### src/rtl/decoder_pkg.sv
// Shared definitions for the decoder_scan block: state encoding, default
// parameter values and a constant-width helper.
package decoder_pkg;

    typedef enum logic [1:0] {
        ST_IDLE   = 2'd0,
        ST_DIRECT = 2'd1,
        ST_SCAN   = 2'd2
    } state_t;

    localparam int DEF_OUTS  = 8;
    localparam int DEF_DWELL = 4;

    // Bits needed to index n items; never less than 1 so ports stay legal.
    function automatic int clog2(input int n);
        int r;
        r = 0;
        while ((1 << r) < n) begin
            r = r + 1;
        end
        return (r < 1) ? 1 : r;
    endfunction

endpackage

### src/rtl/decoder_scan_if.sv
// Handshake and select bus of decoder_scan; master drives index/control,
// slave (the decoder) returns ready, the select vector and status.
interface decoder_scan_if
    import decoder_pkg::*;
#(
    parameter int OUTS = DEF_OUTS,
    parameter int W    = clog2(OUTS)
);
    logic            en;
    logic            mode;
    logic [W-1:0]    in;
    logic            in_valid;
    logic            in_ready;
    logic [OUTS-1:0] out;
    logic [W-1:0]    idx;
    logic            scan_wrap;
    logic            err;

    modport master (
        output en, mode, in, in_valid,
        input  in_ready, out, idx, scan_wrap, err
    );

    modport slave (
        input  en, mode, in, in_valid,
        output in_ready, out, idx, scan_wrap, err
    );
endinterface

### src/rtl/decoder_scan_onehot_dec.sv
// Combinational index-to-one-hot map; indices at or beyond OUTS give all zeros.
module onehot_dec
    import decoder_pkg::*;
#(
    parameter int W    = 3,
    parameter int OUTS = 8
) (
    input  logic [W-1:0]    idx_i,
    output logic [OUTS-1:0] onehot_o
);
    for (genvar gi = 0; gi < OUTS; gi++) begin : g_bit
        assign onehot_o[gi] = (idx_i == W'(gi));
    end
endmodule

### src/rtl/decoder_scan.sv
// Registered one-hot decoder with direct (valid/ready) and auto-scan modes.
// Define DECODER_SCAN_ACTIVE_LOW_EN to make the select output active-low.
module decoder_scan
    import decoder_pkg::*;
#(
    parameter int OUTS  = DEF_OUTS,
    parameter int W     = clog2(OUTS),
    parameter int DWELL = DEF_DWELL
) (
    input  logic          clk,
    input  logic          rst_n,
    decoder_scan_if.slave bus
);
    localparam int              CW       = clog2(DWELL);
    localparam logic [W-1:0]    LAST_IDX = W'(OUTS - 1);
    localparam logic [CW-1:0]   LAST_CNT = CW'(DWELL - 1);
`ifdef DECODER_SCAN_ACTIVE_LOW_EN
    localparam logic [OUTS-1:0] OUT_POL  = '1;
`else
    localparam logic [OUTS-1:0] OUT_POL  = '0;
`endif

    state_t          state_q;
    logic [W-1:0]    sel_q;
    logic [W-1:0]    idx_q;
    logic [CW-1:0]   cnt_q;
    logic [OUTS-1:0] out_q;
    logic            wrap_q;
    logic            err_q;

    logic            ready;
    logic            xfer;
    logic            in_oor;
    logic [W-1:0]    sel_d;
    logic [W-1:0]    idx_d;
    logic [CW-1:0]   cnt_d;
    logic            wrap_d;
    logic [W-1:0]    dec_idx;
    logic [OUTS-1:0] dec_out;

    always_comb begin
        ready  = (state_q != ST_SCAN);
        xfer   = bus.in_valid && ready;
        in_oor = (int'(bus.in) >= OUTS);
        sel_d  = xfer ? bus.in : sel_q;

        cnt_d  = cnt_q + CW'(1);
        idx_d  = idx_q;
        wrap_d = 1'b0;
        if (cnt_q == LAST_CNT) begin
            cnt_d  = '0;
            wrap_d = (idx_q == LAST_IDX);
            idx_d  = wrap_d ? '0 : idx_q + W'(1);
        end

        // Scan entry always restarts at index 0; direct shows the freshest selection.
        if (bus.mode) begin
            dec_idx = (state_q == ST_SCAN) ? idx_d : '0;
        end else begin
            dec_idx = sel_d;
        end
    end

    onehot_dec #(
        .W    (W),
        .OUTS (OUTS)
    ) u_dec (
        .idx_i    (dec_idx),
        .onehot_o (dec_out)
    );

    always_ff @(posedge clk or negedge rst_n) begin
        if (!rst_n) begin
            state_q <= ST_IDLE;
            sel_q   <= '0;
            idx_q   <= '0;
            cnt_q   <= '0;
            out_q   <= '0;
            wrap_q  <= 1'b0;
            err_q   <= 1'b0;
        end else begin
            if (xfer) begin
                sel_q <= bus.in;
                if (in_oor) begin
                    err_q <= 1'b1;
                end
            end
            wrap_q <= 1'b0;

            if (!bus.en) begin
                state_q <= ST_IDLE;
                out_q   <= '0;
            end else if (bus.mode && (state_q != ST_SCAN)) begin
                state_q <= ST_SCAN;
                idx_q   <= '0;
                cnt_q   <= '0;
                out_q   <= dec_out;
            end else if (bus.mode) begin
                idx_q   <= idx_d;
                cnt_q   <= cnt_d;
                wrap_q  <= wrap_d;
                out_q   <= dec_out;
            end else begin
                state_q <= ST_DIRECT;
                idx_q   <= sel_d;
                out_q   <= dec_out;
            end
        end
    end

    assign bus.in_ready  = ready;
    assign bus.out       = out_q ^ OUT_POL;
    assign bus.idx       = idx_q;
    assign bus.scan_wrap = wrap_q;
    assign bus.err       = err_q;

endmodule

### src/flat_wrapper.sv
// flat-port wrapper written by rule: the top's interface ports become plain ports
module decoder_scan_flat import decoder_pkg::*;
#(
    parameter int OUTS  = DEF_OUTS,
    parameter int W     = clog2(OUTS),
    parameter int DWELL = DEF_DWELL
)
  (clk, rst_n, bus_en, bus_mode, bus_in, bus_in_valid, bus_in_ready, bus_out, bus_idx, bus_scan_wrap, bus_err);
  decoder_scan_if #(.OUTS(OUTS), .W(W)) bus_i ();
  input  logic clk;
  input  logic rst_n;
  input wire logic [$bits(bus_i.en)-1:0] bus_en;
  input wire logic [$bits(bus_i.mode)-1:0] bus_mode;
  input wire logic [$bits(bus_i.in)-1:0] bus_in;
  input wire logic [$bits(bus_i.in_valid)-1:0] bus_in_valid;
  output wire logic [$bits(bus_i.in_ready)-1:0] bus_in_ready;
  output wire logic [$bits(bus_i.out)-1:0] bus_out;
  output wire logic [$bits(bus_i.idx)-1:0] bus_idx;
  output wire logic [$bits(bus_i.scan_wrap)-1:0] bus_scan_wrap;
  output wire logic [$bits(bus_i.err)-1:0] bus_err;
  assign bus_i.en = bus_en;
  assign bus_i.mode = bus_mode;
  assign bus_i.in = bus_in;
  assign bus_i.in_valid = bus_in_valid;
  assign bus_in_ready = bus_i.in_ready;
  assign bus_out = bus_i.out;
  assign bus_idx = bus_i.idx;
  assign bus_scan_wrap = bus_i.scan_wrap;
  assign bus_err = bus_i.err;
  decoder_scan #(.OUTS(OUTS), .W(W), .DWELL(DWELL)) u_core (.clk(clk), .rst_n(rst_n), .bus(bus_i));
endmodule
### config.mk
export PLATFORM = ihp-sg13g2
export DESIGN_NAME = decoder_scan_flat
export DESIGN_NICKNAME = d
export VERILOG_FILES = /design/src/rtl/decoder_pkg.sv /design/src/rtl/decoder_scan_if.sv /design/src/rtl/decoder_scan_onehot_dec.sv /design/src/rtl/decoder_scan.sv /design/src/flat_wrapper.sv
export SDC_FILE = /design/constraint.sdc
export NUM_CORES = 1
export LEC_CHECK = 0
export CORE_MARGIN = 20
export CORE_UTILIZATION = 40
export DETAILED_ROUTE_END_ITERATION = 10
export DONT_BUFFER_PORTS = 1
export MAX_ROUTING_LAYER = Metal4
export SETUP_SLACK_MARGIN = 0.5
export SLEW_MARGIN = 25
export SYNTH_ARGS = -nofsm -noshare
export SYNTH_HDL_FRONTEND = slang
export SYNTH_HIERARCHICAL = 1
export SYNTH_SLANG_ARGS = --single-unit
### constraint.sdc
create_clock -name clk -period 1.7 [get_ports clk]
set_clock_uncertainty 0.15 [all_clocks]
set_input_delay 0.255 -clock clk [delete_from_list [all_inputs] [get_ports clk]]
set_output_delay 0.255 -clock clk [all_outputs]
set_load 0.005 [all_outputs]
* Word-level counts from Yosys, hierarchy flattened
Index checks and enable logic that the tools add are counted.
** Cells by class
- Add/subtract/negate cells :: 2
- Equality and inequality tests :: 12
- Multiplexer cells :: 18
- Reduce and logical (&&, ||, !) cells :: 5
** Operators with widths (count)
- 2-to-1 mux 3 bit :: 7
- == test 3 bit (second input constant) :: 5
- 2-to-1 mux 2 bit :: 6
- 2-to-1 mux 8 bit :: 1
- == test 3 x 2 -> 1 bit (second input constant) :: 2
- == test 2 bit (second input constant) :: 2
- 2-to-1 mux 1 bit :: 4
- adder 3 x 1 -> 3 bit (second input constant) :: 1
- == test 3 x 1 -> 1 bit (second input constant) :: 1
- logical NOT 3 bit :: 1
- != test 3 x 2 -> 1 bit (second input constant) :: 1
- adder 2 x 1 -> 2 bit (second input constant) :: 1
- logical AND 1 bit :: 2
- != test 2 bit (second input constant) :: 1
- AND reduction 2 bit :: 1
- nonzero test 2 bit :: 1
** Storage, ports and cells
- Flip-flop bits (word level) :: 19
- Output and inout bits :: 14
- Logic and storage cells :: 43

* Logic depth before layout (Yosys ltp)
Gate-level depths: netlist of run 1.
- Depth in word-level cells :: 7
- Mapped depth :: 8
- Mapped depth without buffers :: 7

* Modules after synthesis
Netlist of run 1, hierarchy kept.
** Modules (own cells, without submodules)
- decoder_scan :: times used 1, cells each 84, area each 1578.5 sq um, sequential area each 930.8 sq um
- onehot_dec :: times used 1, cells each 12, area each 116.1 sq um, sequential area each 0.0 sq um

* Worst setup path before layout of run 1
No wires, ideal clock.
- Kind :: register -> register
- From :: reg u_core.state_q[0]
- To :: reg u_core.out_q[1] (netlist: u_core/bus.out[1])
- Setup time :: 117 ps
- Data arrival time :: 1056 ps
- Required time :: 1433 ps
- Slack :: 377 ps
- Cell stages (with the launch flop) :: 9
- Cells stage by stage :: dfrbpq_1 -> nand2b_2 -> and2_1 -> buf_4 -> mux2_1 -> o21ai_1 -> nor2b_2 -> nor2b_1 -> and2_1
** Between the ends
- Word-level cells in the longest chain between the ends :: 6
- Elaborated cells on any way between the ends :: 8
- Classes of those cells :: eq/ne: 3; mux: 4; reduce/logical: 1
** Ends and longest elaborated chain
- from (decl) :: line decoder_scan.sv:23 : state_t state_q;
- from (signal assigned) :: line decoder_scan.sv:74 : state_q <= ST_IDLE;
- from (signal assigned) :: line decoder_scan.sv:91 : state_q <= ST_IDLE;
- from (signal assigned) :: line decoder_scan.sv:94 : state_q <= ST_SCAN;
- != test 2 bit :: line decoder_scan.sv:42 : ready = (state_q != ST_SCAN);
- named net bus_in_ready :: line flat_wrapper.sv:16 : output wire logic [$bits(bus_i.in_ready)-1:0] bus_in_ready;
- logical AND 1 bit :: line decoder_scan.sv:43 : xfer = bus.in_valid && ready;
- 2-to-1 mux 3 bit
- 2-to-1 mux 3 bit :: line decoder_scan.sv:57 : if (bus.mode) begin
- named net u_core.dec_idx[0] :: line decoder_scan.sv:38 : logic [W-1:0] dec_idx;
- == test 3 x 1 -> 1 bit :: line decoder_scan_onehot_dec.sv:12 : assign onehot_o[gi] = (idx_i == W'(gi));
- named net u_core.dec_out[1] :: line decoder_scan.sv:39 : logic [OUTS-1:0] dec_out;
- 2-to-1 mux 8 bit :: line decoder_scan.sv:90 : if (!bus.en) begin
- to (signal assigned) :: line decoder_scan.sv:97 : out_q <= dec_out;
- to (signal assigned) :: line decoder_scan.sv:102 : out_q <= dec_out;
- to (signal assigned) :: line decoder_scan.sv:106 : out_q <= dec_out;
- to (decl) :: line decoder_scan.sv:27 : logic [OUTS-1:0] out_q;
The timed path passes the listed nets, and every way through them passes these cells.
A chain may end at the register's enable or synchronous reset.

* Worst setup path in the final report of run 1
- From :: reg u_core.state_q[0]
- To :: reg u_core.out_q[2] (netlist: u_core/bus.out[2])
** Between the ends
- Word-level cells in the longest chain between the ends :: 6
- Elaborated cells on any way between the ends :: 8
- Classes of those cells :: eq/ne: 3; mux: 4; reduce/logical: 1
** Ends and longest elaborated chain (line)
- != test 2 bit :: decoder_scan.sv:42
- logical AND 1 bit :: decoder_scan.sv:43
- 2-to-1 mux 3 bit
- 2-to-1 mux 3 bit * :: decoder_scan.sv:57
- named net u_core.dec_idx[1] :: decoder_scan.sv:38
- == test 3 x 2 -> 1 bit * :: decoder_scan_onehot_dec.sv:12
- named net u_core.dec_out[2] :: decoder_scan.sv:39
- 2-to-1 mux 8 bit * :: decoder_scan.sv:90
The timed path passes the listed nets; every way through them passes the cells marked *.

==> reports/metrics.yaml, run 1 <==
yosys:
  yosys_warnings: 5
  synth-seq-cells: 19
  postSynthCellCount: 96
  syn_area_mm2: 0.00169
  syn_area_per_cell_um2: 17.7
  synth_area_leaders: "dfrbpq_1 (55%), and2_1 (6.4%), mux2_1 (6.4%)"
  yosys.area.top_type: "dfrbpq_1"
  synthesis.nets: 104
  ys_seq_area_frac: 0.549
  synth_top_cell_area_share: 0.549
  synth.most_common_cell: "dfrbpq_1"
  synthFlopType: "dfrbpq_1"
  ys_top_cells_by_count: "dfrbpq_1 (19), and2_1 (12), o21ai_1 (11)"
  synth_cell_types: 23
global_route:
  grt_pass1_wl_um: 4660
  grt_pass1_vias: 694
  track_usage: 0.0582
  antenna_found_initial: 0
  gr-total-overflow: 0
  grt_max_degree: 20
cts:
  numCtsBuffers: 5
  h-tree-depth: 2
  clockRootBuffer: "buf_2"
  clk_latency_ns: 0.19
  cts.reportedPaths.clkPinSlew_ns: 0.06
  cts_tree: "done"
  cts.sinks: 19
  ctsLongestPathBuffers: 2
pwr:
  total_power_uw: 931
  p_leak_nw: 131
  p_per_area_mw_per_mm2: 465
  ir_drop_mv: 4.56
setup_path:
  cp_slowest_cell: "dfrbpq_1"
  slowest_delay_ns: 0.19
  cp-start-kind: "flip-flop"
  critPathBufInv: 3
  crit_arrival_ns: 1.27
  cpMostUsedCell: "buf_1"
  crit_path_end_kind: "flip-flop"
  critical-path-top-delay-family: "simple AND/OR/NAND/NOR gates"
  path_class: "flip-flop to flip-flop"
  crit_chain: "buf_1 > buf_1 > nand3b_1 > buf_4 > o21ai_1 > nor2b_2 > nor2b_1 > and2_1"
  cp.required_ns: 1.63
  critPathMaxFanout: 5
flow_run:
  drv_cap: 0
timing:
  maxSlewViolCount: 0
  timing.final.ws_setup_ns: 0.352
  fmax_ghz: 0.742
  tns_ns: 0
  period_share: 0.793
  worst_pin_slew_ns: 0.322
  hold_violations: 0
  rsz0062_at_grt: "yes"
  maxSlewHeadroom: 0.872
  setup_viol: 0
  drv_fanout: 1
  period_minus_slack_ns: 1.35
  hold_ws_ns: 0.0180
drt:
  postRouteAntennaNets: 0
  dr_total_vias: 729
  drt-initial-drc-count: 83
  viasPerCell: 5.93
  drc_errors: 0
  drt_pass1_iterations: 4
  finalWirelength_um: 3140
  avgRoutedWirePerCell_um: 25.5
place:
  routabilityCongestion: 0.622
  io_buffers: 0
  pre_cts_ws_ns: 0.215
  postPlaceCellArea_mm2: 0.00168
  hpwl_um: 1990
floorplanning:
  fp.dieH_um: 105
  die_x_um: 105
  core_mm2: 0.00392
  rows: 16
  start_util: 0.432
  n_tap_cell: 0
  dieArea_mm2: 0.0110
  boundaryPins: 22
finish:
  syn_to_final_growth_pct: 18.2
  multi_input_comb_area_um2: 691
  nNetsFinal: 130
  antenna_cells: 0
  final_area_mm2: 0.00200
  drive_above_1_share: 0.130
  regArea_um2: 936
  nFillCells: 220
worst_hold_path:
  hp-class: "input port to flip-flop"
status:
  failed_checks: "fanout limit"
  status: "finished, violations left"
[power by group]
group,internal [mW],switching (mW)
combinational,0.0545,0.0463
sequential,0.642,0.0198
clock,0.0733,0.0949
[routing by layer]
| layer | GRT usage | up-vias | part of all wire | routed length, µm |
|---|---|---|---|---|
| Metal3 | 0.0604 | 17 | 0.43 | 1340 |
| Metal1 | - | 388 | - | - |
| Metal4 | 0 | 0 | 0.017 | 54 |
| Metal2 | 0.113 | 324 | 0.56 | 1750 |
| Metal5 | - | - | 0 | 0 |
[layout make-up]
cell class	instances	share of cell area
clock buffer	7	0.0299
inverter	7	0.0190
timing repair buffer	23	0.132
clock inverter	1	0.00272
multi-input combinational	65	0.345
sequential	19	0.467
tie	1	0.00362
[path summary, 6_finish.rpt]
kind / cells past startpoint / slack [ns] / to / start
worst max-delay path: 8 / 0.35 / u_core/bus.out[2] / u_core/state_q[0]
min in group asynchronous: 1 / 0.57 / u_core/bus.scan_wrap / rst_n
max in group asynchronous: 1 / 0.71 / u_core/bus.out[2] / rst_n
worst min register to register: 1 / 0.18 / u_core/sel_q[0] / u_core/sel_q[0]
worst min-delay path: 1 / 0.02 / u_core/bus.out[0] / bus_en
worst max register to register: 8 / 0.35 / u_core/bus.out[2] / u_core/state_q[0]
[sequential cells by signal (all words and copies together) (netlist names)]
| name | cells |
|---|---|
| u_core/bus.idx | 3 |
| u_core/cnt_q | 2 |
| u_core/state_q | 2 |
| u_core/sel_q | 3 |
| u_core/bus.out | 8 |
| u_core/bus.scan_wrap | 1 |
[stage by stage]
stage / util / cells
5_1_grt: 0.511 / 123
3_3_place_gp: 0.428 / 94
4_1_cts: 0.477 / 114
6_report: 0.511 / 123
2_1_floorplan: - / 96
3_5_place_dp: 0.428 / 94
[kinds of logic after synthesis]
| family | count (synthesis) | share of synthesized area |
|---|---|---|
| XOR/XNOR | 3 | 0.0257 |
| buffers and inverters | 11 | 0.0439 |
| other | 1 | 0.00428 |
| AO/OA/AOI/OAI | 14 | 0.0803 |
| multiplexers | 6 | 0.0642 |
| flip-flops | 19 | 0.549 |
| AND/OR/NAND/NOR | 42 | 0.232 |
[cell usage in the layout, fill, tap and decap left out, types with 3 or more instances in the layout]
cell / netlist / routed
buf_2: 0 / 6
o21ai_1: 11 / 11
nor3_1: 5 / 4
xnor2_1: 3 / 3
buf_1: 3 / 14
and3_1: 3 / 3
dfrbpq_1: 19 / 16
nand2_1: 9 / 9
dfrbpq_2: 0 / 3
mux2_1: 6 / 6
dlygate4sd3_1: 0 / 8
and2_1: 12 / 11
inv_1: 7 / 8
[repair_timing]
item | 4_1_cts | 5_1_grt
setup endpoints to repair | 8 | 10
setup buffers | 8 | 5
hold buffers | 4 | 4
pin swaps | 10 | 7
gates cloned | 0 | 0
hold endpoints to repair | 4 | 14
gates resized for setup | 2 | 3
(Power assumes the default switching activity.)
==> inputs of run 2 (changes only) <==
--- a/config.mk
+++ b/config.mk
@@ -5,6 +5,7 @@
 export SDC_FILE = /design/constraint.sdc
 export NUM_CORES = 1
 export LEC_CHECK = 0
+export ABC_AREA = 1
 export CORE_MARGIN = 20
 export CORE_UTILIZATION = 40
 export DETAILED_ROUTE_END_ITERATION = 10
==> constraint.sdc (replaced) <==
create_clock -name clk -period 1.2 [get_ports clk]
set_clock_uncertainty 0.15 [all_clocks]
set_input_delay 0.18 -clock clk [delete_from_list [all_inputs] [get_ports clk]]
set_output_delay 0.18 -clock clk [all_outputs]
set_load 0.005 [all_outputs]
==> run 2 against run 1 <==
Net effect: the flow finishes with violations (hold timing, setup timing); flip-flop and latch count stayed put; global-route usage is 0.30 points lower; die area is 1.4% lower; register-to-register slack worse by 0.37 ns; worst setup slack worse by 0.37 ns; fmax is 11% higher; critical endpoint is now u_core/bus.out[1]; highest routed layer unchanged.
==> reports/metrics.yaml, run 2 <==
yosys:
  synthesis.nets: 113  # +8.7%
  ys_seq_area_frac: 0.562  # +0.0126
  synthFlopType: "dfrbpq_1"
  ys_top_cells_by_count: "nand2_1 (22), dfrbpq_1 (19), inv_1 (16)"
  yosys_warnings: 5  # unchanged
  yosys.area.top_type: "dfrbpq_1"
  syn_area_mm2: 0.00166  # -2.2%
  synth_top_cell_area_share: 0.562  # +0.0126
  synth_area_leaders: "dfrbpq_1 (56%), nand2_1 (9.6%), nand2_2 (7.2%)"
  syn_area_per_cell_um2: 15.8  # -11%
  synth_cell_types: 20  # -13%
  synth.most_common_cell: "nand2_1"
  postSynthCellCount: 105  # +9.4%
  synth-seq-cells: 19  # unchanged
timing:
  drv_fanout: 0  # -1
  maxSlewViolCount: 0  # unchanged
  period_minus_slack_ns: 1.22  # -0.131 ns
  rsz0062_at_grt: "yes"
  hold_ws_ns: -0.0821  # -0.100 ns
  maxSlewHeadroom: 0.941  # +0.0697
  fmax_ghz: 0.822  # +11%
  tns_ns: -0.0462  # -0.0462 ns
  period_share: 1.01  # +0.221
  timing.final.ws_setup_ns: -0.0167  # -0.369 ns
  worst_pin_slew_ns: 0.147  # -0.175 ns
  hold_violations: 33  # +33
  setup_viol: 4  # +4
drt:
  drc_errors: 0  # unchanged
  drt_pass1_iterations: 4  # unchanged
  drt-initial-drc-count: 54  # -35%
  avgRoutedWirePerCell_um: 20.7  # -19%
  finalWirelength_um: 2920  # -6.9%
  dr_total_vias: 721  # -1.1%
  postRouteAntennaNets: 0  # unchanged
  viasPerCell: 5.11  # -14%
cts:
  clk_latency_ns: 0.19  # about the same
  cts_tree: "done"
  cts.sinks: 19  # unchanged
  numCtsBuffers: 5  # unchanged
  ctsLongestPathBuffers: 2  # unchanged
  h-tree-depth: 2  # unchanged
  cts.reportedPaths.clkPinSlew_ns: 0.06  # about the same
  clockRootBuffer: "buf_2"
  cts_hold_buf: 1  # -3
pwr:
  switching_share: 0.183  # +0.0104
  p_per_area_mw_per_mm2: 674  # +45%
  ir_drop_mv: 3.78  # -17%
  pwr-share-seq: 0.693  # -0.018
  p_leak_nw: 127  # -2.9%
  p_comb_frac: 0.129  # +0.021
  p_sw_uw: 250  # +55%
  total_power_mw: 1.36  # +46%
  p_int_mw: 1.11  # +44%
  pwr-share-clk: 0.178  # -0.003
finish:
  final_cells: 141  # +15%
  final_util: 0.523  # +0.0124
  drive_above_1_share: 0.369  # +0.239
  antenna_cells: 0  # unchanged
  syn_to_final_growth_pct: 22.0
  largest_register_ff_count: 8  # unchanged
  nFillCells: 217  # -1.4%
  layout_common_cells: "buf_1 (27), nand2_2 (19), inv_1 (15), dfrbpq_1 (15), nand2_1 (14)"
  nNetsFinal: 148  # +14%
  final_common_cell: "buf_1"
floorplanning:
  die_x_um: 104  # -0.70%
  fp.dieH_um: 104  # -0.70%
  boundaryPins: 22  # unchanged
  n_tap_cell: 0  # unchanged
  core_mm2: 0.00386  # -1.5%
  dieArea_mm2: 0.0109  # -1.4%
  start_util: 0.429  # -0.00337
  rows: 16  # unchanged
global_route:
  grt_pass1_wl_um: 4470  # -4.0%
  gr-total-overflow: 0  # unchanged
  grt_pass1_vias: 707  # +1.9%
  antenna_found_initial: 0  # unchanged
  track_usage: 0.0552  # -0.00295
  grt_max_degree: 20  # unchanged
place:
  routabilityCongestion: 0.590  # -5.1%
  io_buffers: 0  # unchanged
  dp_cells: 105  # +12%
  hpwl_um: 1910  # -3.9%
status:
  status: "finished, violations left"
  failed_checks: "hold timing, setup timing"
setup_path:
  cp_slowest_cell: "dfrbpq_1"
  slowest_delay_ns: 0.19  # about the same
  cp-start-kind: "flip-flop"
  cpMostUsedCell: "buf_1"
  cp.required_ns: 1.13  # -0.50 ns
  critPathMaxFanout: 8  # +3
  critical-path-top-delay-family: "simple AND/OR/NAND/NOR gates"
  crit_chain: "inv_2 > nand2_2 > buf_1 > buf_1 > nand3b_1 > nand3_1 > nand2_2 > buf_1 > nor3_2 > nand2_1 > inv_1"
  crit_path_end_kind: "flip-flop"
  critPathBufInv: 5  # +2
  r2r_setup_slack_ns: -0.02  # -0.37 ns
  path_class: "flip-flop to flip-flop"
  crit_arrival_ns: 1.15  # -0.12 ns
worst_hold_path:
  hp-class: "input port to flip-flop"
flow_run:
  drv_cap: 0  # unchanged
[run 2: per-layer routing]
metal	part of all wire	vias up	wire length, µm	track usage
Metal1	-	397	-	-
Metal2	0.57	307	1670	0.113
Metal3	0.40	17	1160	0.0536
Metal4	0.030	0	89	0
Metal5	0	-	0	-
[run 2: metrics by stage]
| stage | setup WS (ns) | cell area, µm² |
|---|---|---|
| detailed placement | 0.0221 | 1670 |
| finish | -0.0167 | 2020 |
| global route | -0.119 | 2020 |
| global placement | 0.0589 | 1670 |
| CTS | 0.00859 | 1870 |
| floorplan | 0.146 | 1670 |
[run 2: cell families (layout without fill, tap and decap cells)]
logic type,count (synthesis),after routing,share of synthesized area
AO/OA/AOI/OAI,4,4,0.0219
AND/OR/NAND/NOR,59,59,0.326
buffers and inverters,22,58,0.0854
other,1,1,0.00438
flip-flops,19,19,0.562
[run 2: power groups by stage]
| stage | Sequential (mW) | Clock, mW | Combinational [mW] |
|---|---|---|---|
| after floorplan | 0.953 | 0 | 0.0965 |
| after global placement | 0.957 | 0 | 0.109 |
| after global routing | 0.946 | 0.278 | 0.194 |
| after detailed placement | 0.961 | 0 | 0.113 |
| after CTS | 0.943 | 0.254 | 0.151 |
| final | 0.945 | 0.242 | 0.176 |
[run 2: final cells by class]
cell class | count | area (µm²) | share of cell area
Clock inverter | 1 | 5.44 | 0.00269
Timing Repair Buffer | 30 | 247 | 0.122
Multi-Input combinational cell | 63 | 640 | 0.317
Tie cell | 1 | 7.26 | 0.00359
Inverter | 20 | 123 | 0.0610
Clock buffer | 7 | 59.9 | 0.0296
Sequential cell | 19 | 938 | 0.464
[run 2: final timing paths]
check | start | to | cells past startpoint
min in group asynchronous | rst_n | u_core/state_q[0] | 0
worst min register to register | u_core/sel_q[1] | u_core/sel_q[1] | 2
worst min-delay path | bus_en | u_core/bus.out[5] | 2
max in group asynchronous | rst_n | u_core/bus.out[0] | 0
worst max register to register | u_core/state_q[0] | u_core/bus.out[1] | 11
worst max-delay path | u_core/state_q[0] | u_core/bus.out[1] | 11
[run 2: what timing repair did]
item / in CTS / in global routing
hold endpoints to repair: 34 / 33
setup buffers: 13 / 14
setup endpoints to repair: 30 / 31
cloned: 0 / 0
gates resized for setup: 10 / 14
pin swaps: 9 / 12
[run 2: worst register-to-register path, stage delays in order, from the launching register on]
cell and delay, ns:
dfrbpq_1 0.19, inv_2 0.03, nand2_2 0.04, buf_1 0.07, buf_1 0.06, nand3b_1 0.10
nand3_1 0.08, nand2_2 0.11, buf_1 0.10, nor3_2 0.08, nand2_1 0.06, inv_1 0.03
==> inputs of run 3 (changes only) <==
--- a/config.mk
+++ b/config.mk
@@ -5,12 +5,12 @@
 export SDC_FILE = /design/constraint.sdc
 export NUM_CORES = 1
 export LEC_CHECK = 0
-export ABC_AREA = 1
 export CORE_MARGIN = 20
 export CORE_UTILIZATION = 40
 export DETAILED_ROUTE_END_ITERATION = 10
 export DONT_BUFFER_PORTS = 1
 export MAX_ROUTING_LAYER = Metal4
+export REMOVE_ABC_BUFFERS = 1
 export SETUP_SLACK_MARGIN = 0.5
 export SLEW_MARGIN = 25
 export SYNTH_ARGS = -nofsm -noshare
==> run 3 against run 2 <==
Net effect: the run still ends with hold timing, setup timing unresolved; non-clock buffer count grew 4; critical path depth shrank 4; fmax is 3.5% lower; combinational power increased by 12%; flip-flop and latch count unchanged; total power down 0.52%; sequential power is 2% lower; final cell count decreased by 6.4%; count of clock-buffer cells in the layout is 2 lower; largest cell class unchanged; via count up 6.9%.
==> reports/metrics.yaml, run 3 (synthesized netlist as in run 1, its figures left out) <==
cts:
  clockRootBuffer: "buf_2"
  numCtsBuffers: 5  # unchanged
  cts.reportedPaths.clkPinSlew_ns: 0.07  # about the same
  h-tree-depth: 2  # unchanged
  clk_latency_ns: 0.20  # about the same
  cts_tree: "done"
  cts.sinks: 19  # unchanged
  ctsLongestPathBuffers: 2  # unchanged
timing:
  tns_ns: -0.355  # -0.309 ns
  period_share: 1.05  # +0.0366
  drv_fanout: 0  # unchanged
  hold_ws_ns: -0.0852  # -0.00312 ns
  maxSlewViolCount: 0  # unchanged
  setup_viol: 8  # +4
  worst_pin_slew_ns: 0.158  # +0.0116 ns
  rsz0062_at_grt: "yes"
  fmax_ghz: 0.793  # -3.5%
  timing.final.ws_setup_ns: -0.0606  # -0.0439 ns
  hold_violations: 29  # -12%
  maxSlewHeadroom: 0.937  # -0.00464
  period_minus_slack_ns: 1.26  # +0.0439 ns
setup_path:
  path_class: "flip-flop to flip-flop"
  cp-start-kind: "flip-flop"
  r2r_setup_slack_ns: -0.06  # -0.04 ns
  r2r-start: "u_core/state_q[0]"
  r2r_cells: 7  # -4
  crit_start: "u_core/state_q[0]"
  crit_arrival_ns: 1.20  # +0.05 ns
  cp.required_ns: 1.14  # about the same
  crit_path_end_kind: "flip-flop"
  critPathMaxFanout: 4  # -4
pwr:
  p_per_area_mw_per_mm2: 631  # -6.3%
  p_leak_nw: 124  # -2.4%
  ir_drop_mv: 6.84  # +81%
  total_power_mw: 1.36  # -0.52%
finish:
  regArea_um2: 938  # unchanged
  multi_input_comb_area_um2: 735  # +15%
  antenna_cells: 0  # unchanged
  largest_register_ff_count: 8  # unchanged
  final_common_cell: "buf_1"
  final_area_mm2: 0.00215  # +6.2%
  final_cells: 132  # -6.4%
  layout_common_cells: "buf_1 (18), dfrbpq_1 (15), buf_2 (12)"
  final_util: 0.548  # +0.0242
  drive_above_1_share: 0.265  # -0.104
  nFillCells: 221  # +1.8%
  syn_to_final_growth_pct: 26.7
  nNetsFinal: 141  # -4.7%
floorplanning:
  fp.dieH_um: 105  # +0.70%
  start_util: 0.432  # +0.00337
  rows: 16  # unchanged
  die_x_um: 105  # +0.70%
  boundaryPins: 22  # unchanged
  n_tap_cell: 0  # unchanged
  dieArea_mm2: 0.0110  # +1.4%
  core_mm2: 0.00392  # +1.5%
place:
  io_buffers: 0  # unchanged
  pre_cts_ws_ns: -0.106  # -0.128 ns
  postPlaceCellArea_mm2: 0.00179  # +7.6%
  hpwl_um: 2100  # +9.7%
  dp_cells: 110  # +4.8%
  routabilityCongestion: 0.601  # +1.8%
global_route:
  grt_max_degree: 20  # unchanged
  grt_pass1_vias: 766  # +8.3%
  antenna_found_initial: 0  # unchanged
  grt_pass1_wl_um: 4810  # +7.6%
  gr-total-overflow: 0  # unchanged
  track_usage: 0.0585  # +0.00322
worst_hold_path:
  whs_path_depth: 1  # -1
  hp-start: "bus_en"
  hp-class: "input port to flip-flop"
flow_run:
  drv_cap: 0  # unchanged
drt:
  drt_pass1_iterations: 4  # unchanged
  postRouteAntennaNets: 0  # unchanged
  finalWirelength_um: 3100  # +6.2%
  viasPerCell: 5.84  # +14%
  avgRoutedWirePerCell_um: 23.5  # +13%
  dr_total_vias: 771  # +6.9%
  drc_errors: 0  # unchanged
  drt-initial-drc-count: 61  # +13%
status:
  failed_checks: "hold timing, setup timing"
  status: "finished, violations left"
[run 3: critical path: stages (launching register included)]
cell and delay [ns]:
dfrbpq_1 0.19, nand2b_2 0.09, and2_2 0.13, mux2_1 0.19, o21ai_1 0.07, nor2b_2 0.15, nor2b_2 0.10, and2_1 0.08
[run 3: final timing paths]
path	end
max	u_core/bus.out[2]
min	u_core/bus.out[5]
max reg2reg	u_core/bus.out[2]
min reg2reg	u_core/sel_q[2]
max in group asynchronous	u_core/bus.out[4]
min in group asynchronous	u_core/sel_q[2]
[run 3: report_power, final]
part | total (mW) | switching [mW] | internal, mW
registers | 0.928 | 0.0181 | 0.910
clock network | 0.230 | 0.144 | 0.0856
logic | 0.197 | 0.0812 | 0.116
total | 1.36 | 0.244 | 1.11
[run 3: cell type report]
class | instances | area share
sequential | 19 | 0.437
multi-input combinational | 65 | 0.342
timing repair buffer | 34 | 0.174
clock buffer | 5 | 0.0211
inverter | 7 | 0.0194
tie | 1 | 0.00338
clock inverter | 1 | 0.00254
[run 3: metal layers]
metal | GRT usage | wire [µm]
Metal4 | 0 | 106
Metal5 | - | 0
Metal2 | 0.103 | 1590
Metal3 | 0.0690 | 1400
[run 3: what timing repair did]
item / CTS / global route
hold buffers: 1 / 2
pin swaps: 12 / 8
setup buffers: 8 / 5
setup endpoints to repair: 30 / 31
gates resized for setup: 20 / 8
hold endpoints to repair: 34 / 32
